===== config.mk =====
export PLATFORM = ihp-sg13g2
export DESIGN_NAME = gray_seq_monitor
export DESIGN_NICKNAME = d
export VERILOG_FILES = /design/src/rtl/gray_seq_monitor.sv
export SDC_FILE = /design/constraint.sdc
export NUM_CORES = 1
export LEC_CHECK = 0
export BUFFER_PORTS_ARGS = -buffer_cell sg13g2_buf_2
export CORE_MARGIN = 22
export CORE_UTILIZATION = 57
export CTS_CLUSTER_DIAMETER = 150
export DETAILED_ROUTE_END_ITERATION = 10
export PLACE_DENSITY = 0.8
export SYNTH_ARGS = -nofsm -noshare
export SYNTH_HDL_FRONTEND = slang
export SYNTH_SLANG_ARGS = --single-unit
export TNS_END_PERCENT = 20

===== constraint.sdc =====
create_clock -name clk -period 1.62 [get_ports clk]
set_clock_uncertainty 0.1 [all_clocks]
set_input_delay 0.081 -clock clk [delete_from_list [all_inputs] [get_ports clk]]
set_output_delay 0.081 -clock clk [all_outputs]
set_load 0.02 [all_outputs]

===== src/rtl/gray_seq_monitor.sv =====
// Gray-code bus monitor: decodes samples to binary, checks each is the
// next legal step, and tracks lock, wrap events and a saturating error count.
module gray_seq_monitor #(
  parameter int WIDTH      = 3,
  parameter int LOCK_STEPS = 2,
  parameter int ERR_W      = 8
) (
  input  logic             clk,
  input  logic             rst_n,
  input  logic             valid_in,
  input  logic [WIDTH-1:0] gray_in,
  input  logic             clr_err,
  output logic [WIDTH-1:0] bin_out,
  output logic             bin_valid,
  output logic             locked,
  output logic             step_err,
  output logic             wrap_pulse,
  output logic [ERR_W-1:0] err_count
);

  localparam int GW = (LOCK_STEPS < 2) ? 1 : $clog2(LOCK_STEPS + 1);
  localparam logic [WIDTH-1:0] ONE = WIDTH'(1);
  localparam logic [GW-1:0] LAST = GW'(LOCK_STEPS - 1);

  typedef enum logic {SEARCH, LOCKED} state_t;

  state_t           state_q, state_d;
  logic             have_q, have_d;
  logic [GW-1:0]    good_q, good_d;
  logic [WIDTH-1:0] bin_d, dec, bin_inc;
  logic             bv_d, se_d, wp_d;
  logic [ERR_W-1:0] err_d;
  logic             is_next, is_hold;

  always_comb begin
    for (int i = 0; i < WIDTH; i++)
      dec[i] = ^(gray_in >> i);
  end

  // bin_out doubles as the previous accepted sample
  assign bin_inc = bin_out + ONE;
  assign is_next = (dec == bin_inc);
  assign is_hold = (dec == bin_out);

  always_comb begin
    state_d = state_q;
    have_d  = have_q;
    good_d  = good_q;
    bin_d   = bin_out;
    bv_d    = 1'b0;
    se_d    = 1'b0;
    wp_d    = 1'b0;
    err_d   = err_count;
    if (valid_in) begin
      bin_d  = dec;
      bv_d   = 1'b1;
      have_d = 1'b1;
      if (!have_q) begin
        good_d = '0;
      end else begin
        unique case (state_q)
          SEARCH: begin
            if (is_next) begin
              if (good_q == LAST) begin
                state_d = LOCKED;
                good_d  = '0;
              end else begin
                good_d = good_q + GW'(1);
              end
            end else if (!is_hold) begin
              good_d = '0;
            end
          end
          LOCKED: begin
            if (is_next) begin
              wp_d = (bin_out == '1) && (dec == '0);
            end else if (!is_hold) begin
              se_d    = 1'b1;
              state_d = SEARCH;
              good_d  = '0;
              if (err_count != '1)
                err_d = err_count + ERR_W'(1);
            end
          end
          default: state_d = SEARCH;
        endcase
      end
    end
    if (clr_err)
      err_d = '0;
  end

  always_ff @(posedge clk or negedge rst_n) begin
    if (!rst_n) begin
      state_q    <= SEARCH;
      have_q     <= 1'b0;
      good_q     <= '0;
      bin_out    <= '0;
      bin_valid  <= 1'b0;
      step_err   <= 1'b0;
      wrap_pulse <= 1'b0;
      err_count  <= '0;
    end else begin
      state_q    <= state_d;
      have_q     <= have_d;
      good_q     <= good_d;
      bin_out    <= bin_d;
      bin_valid  <= bv_d;
      step_err   <= se_d;
      wrap_pulse <= wp_d;
      err_count  <= err_d;
    end
  end

  assign locked = (state_q == LOCKED);

endmodule

# Word-level counts from Yosys, hierarchy flattened
# Cells that the tools add are included.
[totals] register_bits=18
[op_classes] n_eq_ne=8 n_reduce_logical=12 mux=28 n_addsub=3 n_bitwise=1
[op_table] op="8-bit 2-to-1 mux" n=7
[op_table] op="1-bit 2-to-1 mux" n=14
[op_table] op="2-bit 2-to-1 mux" n=5
[op_table] op="3-bit parity" n=3
[op_table] op="8-bit by 1-bit adder with 8-bit output, second input constant" n=1
[op_table] op="8-bit inequality test, second input constant" n=1
[op_table] op="2-bit nonzero test" n=4
[op_table] op="3-bit equality test" n=2
[op_table] op="6-bit AND reduction" n=1
[op_table] op="2-bit inequality test, second input constant" n=2
[op_table] op="2-bit case mux with 2 select lines" n=1
[op_table] op="2-bit AND reduction" n=2
[op_table] op="3-bit by 1-bit adder with 3-bit output, second input constant" n=1
[op_table] op="3-bit equality test, second input constant" n=1
[op_table] op="3-bit zero test" n=1
[op_table] op="3-bit inequality test, second input constant" n=1
[op_table] op="2-bit by 1-bit adder with 2-bit output, second input constant" n=1
[op_table] op="2-bit by 1-bit equality test with 1-bit output, second input constant" n=1
[op_table] op="1-bit case mux with 2 select lines" n=1
[op_table] op="1-bit logical AND" n=1
[op_table] op="1-bit NOT" n=1

# Longest topological paths before layout
# Gate-level depths: netlist of run 1.
[depth] depth_word=8 depth_mapped=7

# Least setup slack after synthesis of run 1
# OpenSTA, ideal clock, no wires.
[synth_timing] kind="register to register" startpoint="reg err_count[0]" endpoint="reg err_count[2]" stages_incl_launch_ff=7 arrival_ps=1045 setup_slack_ps=357 required_ps=1402 synth_period_minus_slack_ps=1263 setup_time_ps=118 cell_sequence="dfrbpq_1 -> nand4_1 -> or4_1 -> nand4_1 -> buf_4 -> a21oi_1 -> mux2_1"
[synth_via] elab_chain_len=8 elab_cells_between_ends=11 cone_classes="add/sub (1); eq/ne (1); mux (7); reduce/logical (2)"
[synth_rtl] item="start, declared" line="18" text="output logic [ERR_W-1:0] err_count"
[synth_rtl] item="start signal, assigned" line="111" text="err_count <= err_d;"
[synth_rtl] item="8-bit by 1-bit adder with 8-bit output" line="82" text="err_d = err_count + ERR_W'(1);"
[synth_rtl] item="8-bit 2-to-1 mux" line="81" text="if (err_count != '1)"
[synth_rtl] item="8-bit 2-to-1 mux" line="77" text="end else if (!is_hold) begin"
[synth_rtl] item="8-bit 2-to-1 mux" line="75" text="if (is_next) begin"
[synth_rtl] item="8-bit 2-to-1 mux" line="61" text="unique case (state_q)"
[synth_rtl] item="8-bit 2-to-1 mux" line="58" text="if (!have_q) begin"
[synth_rtl] item="8-bit 2-to-1 mux" line="54" text="if (valid_in) begin"
[synth_rtl] item="8-bit 2-to-1 mux" line="89" text="if (clr_err)"
# Parallel ways exist; a longest one is shown, timed or not. The select of a mux whose other input is x is not followed.
# A chain may end at the register's enable or synchronous reset.

# Final worst setup path of run 1
[layout_timing] startpoint="in valid_in" endpoint="reg err_count[2]"
[layout_via] elab_chain_len=2
[layout_rtl] item="start, declared" line="10" text="input logic valid_in,"
[layout_rtl] item="2-bit nonzero test (no line)"
[layout_rtl] item="6-bit AND reduction (no line)"
# No other way between the ends.

==> results.toml, run 1 <==
[synth]
synthMostInstantiatedCell = "nor2b_1"
ys_types = 28
synthCells = 155
synth_top_area_share = 0.393
syn_area_per_cell_um2 = 14.5
ys.flop_type = "dfrbpq_1"
seq_area_frac_synth = 0.393
syn_area_um2 = 2240
synth-seq-cells = 18
ys_top_cells_by_count = "nor2b_1 (20), dfrbpq_1 (18), nor2_1 (14)"
yosys.area.top_type = "dfrbpq_1"
synthTopCellsByArea = "dfrbpq_1 (39%), nor2b_1 (8.1%), mux2_1 (7.3%)"
yosysWarnings = 1
syn_nets = 162

[die]
die_area_um2 = 11400
core_um2 = 3770
num_rows = 16
fp.dieW_um = 107
die_y_um = 107
start_util = 0.595
num_tap_cells = 0
boundaryPins = 22

[detailed_routing]
vias = 1181
viasPerCell = 6.22
drt-metal2-wl_um = 2430
drtIter0Drc = 97
drc_errors = 0
route.metal4.wl_um = 151
routedWlPerCell_um = 22.5
wl_um = 4280
wl_metal3_um = 1700
drtPass1Iterations = 4
drtAntennaViolNets = 0

[worst_setup_path]
setup.worst_path.end_class = "flip-flop"
critPathMaxFanout = 7
critical_path_class = "in -> reg"
crit_arrival_ns = 1.45
startpoint_type = "input port"
required_ns = 1.59

[clock_network]
numCtsBuffers = 5
cts_tree = "built"
clk_pin_slew_ns = 0.07
ctsLongestPathBuffers = 2
cts_max_level = 2
clock_latency_ns = 0.19
root_buffer = "buf_2"
numClockSinks = 18

[run_status]
status = "finished clean"

[final_layout]
drive_gt1_frac = 0.147
finish.utilization = 0.678
n_antenna_cell = 0
area_delta_synth_final_pct = 14.0
final_nets = 197

[sta]
drv_slew = 0
min_period_ns = 1.48
whs_ns = 0.112
hold_violations = 0
setup_ws_ns = 0.139
slew_headroom = 0.855
drv_fanout = 0
tightest_slew_ns = 0.365
rsz0062_at_grt = "false"
period_share = 0.914
max_freq_mhz = 675
final.setup.tns_ns = 0
setup_violations = 0

[pwr]
max-vdd-ir-drop_mv = 3.89
power_density_nw_per_um2 = 434
power.leakage_nw = 87.0
finalPower_w = 0.00111

[min_path]
hold_class = "in -> reg"

[global_route]
grt_max_degree = 9
grt_pass1_wl_um = 6800
grt-ovfl-total = 0
antenna_found_initial = 0
grt_pass1_vias = 1086
track_usage = 0.0555

[place]
pre_cts_slack_ns = 0.175
gp_congestion = 0.475
hpwl_um = 3330
portBuffers = 21

[run]
cap_violations = 0
area by class of cell:
cell class | count | area [um^2]
inverters | 9 | 49.0
clock inverters | 2 | 10.9
repair buffers | 38 | 367
fillers | 206 | 1220
clock buffers | 5 | 45.4
flip-flops and latches | 18 | 882
multi-input cells | 118 | 1200
through the flow:
stage | std cells | instance area (um^2)
2_1_floorplan | 155 | 2240
3_3_place_gp | 177 | 2410
3_5_place_dp | 177 | 2410
4_1_cts | 188 | 2530
5_1_grt | 190 | 2560
6_report | 190 | 2560
metal layers:
layer / GRT usage / share of wire / vias up
Metal5: 0 / 0 / -
Metal4: 0 / 0.035 / 0
Metal3: 0.0751 / 0.40 / 42
Metal2: 0.159 / 0.57 / 519
Metal1: - / - / 620
cell usage in the layout (no fill, tap or decap):
master and n:
nand2b_1 4, inv_1 11, nor4_1 1, nand3_1 8, xor2_1 1, nor3_1 3, or4_1 1, nor2b_1 20
a21oi_2 1, or2_1 1, a21o_1 2, dfrbpq_1 18, a21oi_1 11, nand4_1 8, and2_1 7, buf_4 1
xnor2_1 1, and3_1 4, a22oi_1 4, nand2_1 6, o21ai_1 7, dlygate4sd3_1 5, buf_1 11, nand3b_1 3
buf_2 26, nor2_1 14, a221oi_1 2, mux2_1 9
report_power, final:
| part | internal (W) | switching [W] |
|---|---|---|
| sequential | 0.000651 | 0.0000410 |
| clock | 0.0000651 | 0.0000999 |
| combinational | 0.000121 | 0.000134 |
path summary, 6_finish.rpt:
| check | endpoint | slack (ns) | from | cells past startpoint |
|---|---|---|---|---|
| hold / removal | bin_out[0] | 0.11 | gray_in[0] | 3 |
| hold reg to reg | good_q[1] | 0.21 | good_q[1] | 2 |
| min in group asynchronous | err_count[0] | 0.38 | rst_n | 2 |
| max in group asynchronous | err_count[5] | 0.76 | rst_n | 3 |
| setup / recovery | err_count[2] | 0.14 | valid_in | 7 |
| setup reg to reg | err_count[2] | 0.15 | bin_out[0] | 5 |
repair_timing:
item / in CTS / in global routing
hold buffers: 4 / 1
gates resized for setup: 0 / 0
endpoints found under the setup margin: 0 / 5
hold endpoints to repair: 3 / 1
setup buffers: 0 / 1
logic make-up (layout without fill, tap and decap cells):
group,count (synthesis),after routing,share of synthesized area
compound gates,27,27,0.123
xor+xnor,2,2,0.0129
buf+inv,19,54,0.0703
flops,18,18,0.393
mux,9,9,0.0728
simple gates,80,80,0.328
critical path, cell delays in order:
cell           delay, ns
dlygate4sd3_1       0.34
buf_2               0.11
nand3_1             0.16
nor2_1              0.09
nand4_1             0.34
a21oi_1             0.14
mux2_1              0.18
sequential cells by signal, indices dropped and copies added, names as in the netlist:
signal	cells
good_q	2
step_err	1
have_q	1
bin_valid	1
bin_out	3
wrap_pulse	1
err_count	8
locked	1
(Power assumes the default switching activity.)
==> run 2, diff against run 1 <==
CORE_MARGIN = 20   (was 22)
==> run 2 against run 1 <==
Compared with the run above: clock power up 3%; cell count is 0.53% higher; first-iteration DRC count decreased by 12%; cell area is 0.28% lower; via count grew 3.5%; flip-flop and latch count unchanged; non-clock buffer count rose by 1; critical path type unchanged; largest power group unchanged.
==> results.toml, run 2 (synthesized netlist as in run 1, its figures left out) <==
[die]
num_tap_cells = 0
fp.dieW_um = 103
num_rows = 15
start_util = 0.634
die_area_um2 = 10600
boundaryPins = 22
die_y_um = 103
core_um2 = 3540

[final_layout]
n_antenna_cell = 0
mostFrequentLayoutCells = "buf_2 (27), nor2b_1 (20), dfrbpq_1 (18)"
finish.utilization = 0.721
drive_gt1_frac = 0.147
reg_top3 = "err_count x8, bin_out x3, good_q x2"
final_nets = 198
final_common_cell = "buf_2"
regMostFlops = "err_count"
largest_reg_flops = 8
area_delta_synth_final_pct = 13.7

[pwr]
max-vdd-ir-drop_mv = 4.59
power_density_nw_per_um2 = 439
power.leakage_nw = 72.8

[global_route]
grt-ovfl-total = 0
busiest_layer = "Metal2"
grt_pass1_vias = 1217
track_usage = 0.0615
metal3_usage = 0.0919
antenna_found_initial = 0
grt_use_metal4 = 0.00137
grt_max_degree = 9
grt_pass1_wl_um = 7390
grt_use_metal2 = 0.162

[clock_network]
post_cts.repair.setup_buffers = 0
cts_tree = "built"
clock_latency_ns = 0.20
cts_max_level = 2
numClockSinks = 18
clk_pin_slew_ns = 0.05
ctsLongestPathBuffers = 2
numCtsBuffers = 5
root_buffer = "buf_2"

[sta]
min_period_ns = 1.57
slew_headroom = 0.881
drv_slew = 0
tightest_slew_ns = 0.299
whs_ns = 0.0244
period_share = 0.968
drv_fanout = 0
rsz0062_at_grt = "false"
hold_violations = 0
final.setup.tns_ns = 0
max_freq_mhz = 637
setup_violations = 0

[worst_setup_path]
critical_path_class = "in -> reg"
setup.worst_path.end_class = "flip-flop"
required_ns = 1.59
reg2reg_slack_ns = 0.12
crit_arrival_ns = 1.54
critPathMaxFanout = 8
startpoint_type = "input port"

[place]
hpwl_um = 3350
gp_congestion = 0.485
portBuffers = 21

[detailed_routing]
routedWlPerCell_um = 23.0
drc_errors = 0
vias = 1222
drtIter0Drc = 85
drtAntennaViolNets = 0
drtPass1Iterations = 4
wl_um = 4400
viasPerCell = 6.40

[run]
cap_violations = 0

[run_status]
status = "finished clean"

[min_path]
hold_class = "in -> reg"
==> run 2: path summary, 6_finish.rpt <==
kind,start,endpoint,cells after the start
worst max-delay path,valid_in,wrap_pulse,7
worst min-delay path,clr_err,err_count[6],4
worst max register to register,bin_out[0],err_count[2],7
worst min register to register,good_q[1],good_q[1],2
max in group asynchronous,rst_n,bin_out[2],3
min in group asynchronous,rst_n,err_count[0],2
==> run 2: area by class of cell <==
cell class,instances,area (um^2)
timing repair buffer,39,359
fill,180,987
sequential,18,882
clock inverter,2,10.9
clock buffer,5,45.4
multi-input combinational,118,1200
inverter,9,49.0
==> run 2: worst max-delay path: stages <==
cell and delay [ns]:
dlygate4sd3_1 0.35, buf_2 0.10, buf_1 0.19, and3_1 0.21
nand4_1 0.13, nor3_1 0.09, dlygate4sd3_1 0.39
==> run 2: stage by stage <==
step                worst slack, ns  total power (W)  cell area, um^2  std cells
floorplan                     0.357         0.000876             2240        155
global placement              0.258         0.000937             2430        180
detailed placement            0.167         0.000951             2430        180
CTS                          0.0746          0.00112             2550        191
global route                 0.0123          0.00117             2550        191
finish                       0.0512          0.00112             2550        191
==> run 2: repair_timing <==
item,4_1_cts,5_1_grt
hold buffers,4,0
endpoints found under the setup margin,0,1
gates resized for setup,0,1
hold endpoints to repair,4,0
==> run 2: routing by layer <==
layer	routed length, um	share of wire	up-vias
Metal3	1860	0.42	35
Metal2	2370	0.54	569
Metal5	0	0	-
Metal4	161	0.037	0
Metal1	-	-	618
==> run 2: power breakdown <==
group	switching (W)	total, W	internal (W)
clock network	0.000105	0.000170	0.0000652
logic	0.000138	0.000259	0.000121
registers	0.0000394	0.000690	0.000651
==> run 3, diff against run 2 <==
CORE_UTILIZATION = 45   (was 57)
PLACE_DENSITY = 0.65   (was 0.8)
==> run 3 against run 2 <==
Compared with the run above: worst hold slack improved by 0.0077 ns; count of clock-buffer cells in the layout did not move; global-route usage fell by 1.1 points; power rose by 4.4%; cell count did not move; via count fell by 8.4%; register-to-register slack improved by 0.04 ns; non-clock buffer count did not move; largest cell class unchanged.
==> results.toml, run 3 (synthesized netlist as in run 1, its figures left out) <==
[run_status]
status = "finished clean"

[final_layout]
fin_area_um2 = 2580
area_delta_synth_final_pct = 15.0
regMostFlops = "err_count"
reg_top3 = "err_count x8, bin_out x3, good_q x2"
fillers = 263
drive_gt1_frac = 0.152
final_common_cell = "buf_2"
final_nets = 198
mostFrequentLayoutCells = "buf_2 (23), nor2b_1 (20), dfrbpq_1 (18)"
n_antenna_cell = 0
largest_reg_flops = 8

[clock_network]
numClockSinks = 18
cts_tree = "built"
ctsLongestPathBuffers = 2
clk_pin_slew_ns = 0.04
clock_latency_ns = 0.19
cts_max_level = 2
root_buffer = "buf_4"
numCtsBuffers = 5

[pwr]
max-vdd-ir-drop_mv = 3.25
p_sw_w = 0.000277
p_int_w = 0.000892
power_density_nw_per_um2 = 453
sw_frac_of_total = 0.237
p_comb_frac = 0.219
p_seq_frac = 0.593
clockPowerShare = 0.188
power.leakage_nw = 131

[worst_setup_path]
rr_worst_depth = 5
required_ns = 1.59
reg2reg_slack_ns = 0.16
critical_path_class = "in -> reg"
setup.worst_path.end_class = "flip-flop"
reg2reg_from = "bin_out[0]"
critPathMaxFanout = 7
timing.rr.end = "err_count[5]"
crit_arrival_ns = 1.49
crit_start = "valid_in"
startpoint_type = "input port"
setup.worst_path.end = "err_count[5]"

[die]
boundaryPins = 22
core_um2 = 4500
die_y_um = 111
num_tap_cells = 0
start_util = 0.498
die_area_um2 = 12200
fp.dieW_um = 111
num_rows = 17

[sta]
drv_fanout = 0
hold_violations = 0
slew_headroom = 0.844
period_share = 0.937
drv_slew = 0
setup_violations = 0
final.setup.tns_ns = 0
max_freq_mhz = 658
whs_ns = 0.0322
min_period_ns = 1.52
tightest_slew_ns = 0.392
setup_ws_ns = 0.101
rsz0062_at_grt = "false"

[place]
portBuffers = 21
dpl-instance-area_um2 = 2430
hpwl_um = 3280
gp_congestion = 0.471
pre_cts_slack_ns = 0.158

[detailed_routing]
drc_errors = 0
drtIter0Drc = 66
drtPass1Iterations = 4
wl_um = 4120
routedWlPerCell_um = 21.6
viasPerCell = 5.86
drtAntennaViolNets = 0
vias = 1119

[global_route]
grt-ovfl-total = 0
grt_pass1_wl_um = 6720
grt_max_degree = 9
track_usage = 0.0500
grt_pass1_vias = 1153
antenna_found_initial = 0

[min_path]
hold_class = "in -> reg"

[run]
cap_violations = 0
[run 3: changes by cell type in the layout (fill, tap and decap cells not counted)]
cell	change
buf_1	-1
buf_2	-4
buf_4	+5
[run 3: through the flow]
step / std cells / utilization / total power (W)
global placement: 180 / 0.539 / 0.000943
floorplan: 155 / - / 0.000876
CTS: 191 / 0.573 / 0.00118
finish: 191 / 0.573 / 0.00117
detailed placement: 180 / 0.539 / 0.000951
global route: 191 / 0.573 / 0.00123
[run 3: per-layer routing]
metal   wire (um)  vias to the layer above  track usage
Metal1          -                      620            -
Metal2       2280                      488        0.133
Metal3       1800                       11       0.0747
Metal4         41                        0            0
Metal5          0                        -            0
[run 3: worst min path at each step]
stage,startpoint,end,slack (ns),cells after the start
2_1_floorplan,valid_in,bin_valid,0.01,0
5_1_grt,clr_err,err_count[6],0.03,4
6_report,clr_err,err_count[6],0.03,4
3_3_place_gp,gray_in[2],wrap_pulse,0.14,2
3_5_place_dp,gray_in[2],wrap_pulse,0.14,2
4_1_cts,clr_err,err_count[6],0.02,4
[run 3: repair_timing]
item | CTS | global route
setup buffers | 0 | 0
endpoints found under the setup margin | 0 | 5
hold endpoints to repair | 5 | 0
resized for setup | 0 | 1
hold buffers | 4 | 0
[run 3: area by class of cell]
class	count	area, um^2	share of cell area
sequential	18	882	0.342
inverter	9	49.0	0.0190
clock buffer	5	72.6	0.0281
clock inverter	2	10.9	0.00422
multi-input combinational	118	1200	0.467
timing repair buffer	39	361	0.140
[run 3: power groups by stage]
stage / combinational [W] / clock [W] / sequential [W]
3_3_place_gp: 0.000248 / 0 / 0.000695
6_report: 0.000256 / 0.000220 / 0.000693
3_5_place_dp: 0.000251 / 0 / 0.000700
4_1_cts: 0.000258 / 0.000226 / 0.000692
5_1_grt: 0.000286 / 0.000243 / 0.000697
2_1_floorplan: 0.000169 / 0 / 0.000707
[run 3: worst max-delay path, cell delays in order]
cell	delay (ns)
dlygate4sd3_1	0.34
buf_2	0.10
nand3_1	0.15
nor2_1	0.09
nand4_1	0.36
a21oi_1	0.18
mux2_1	0.18
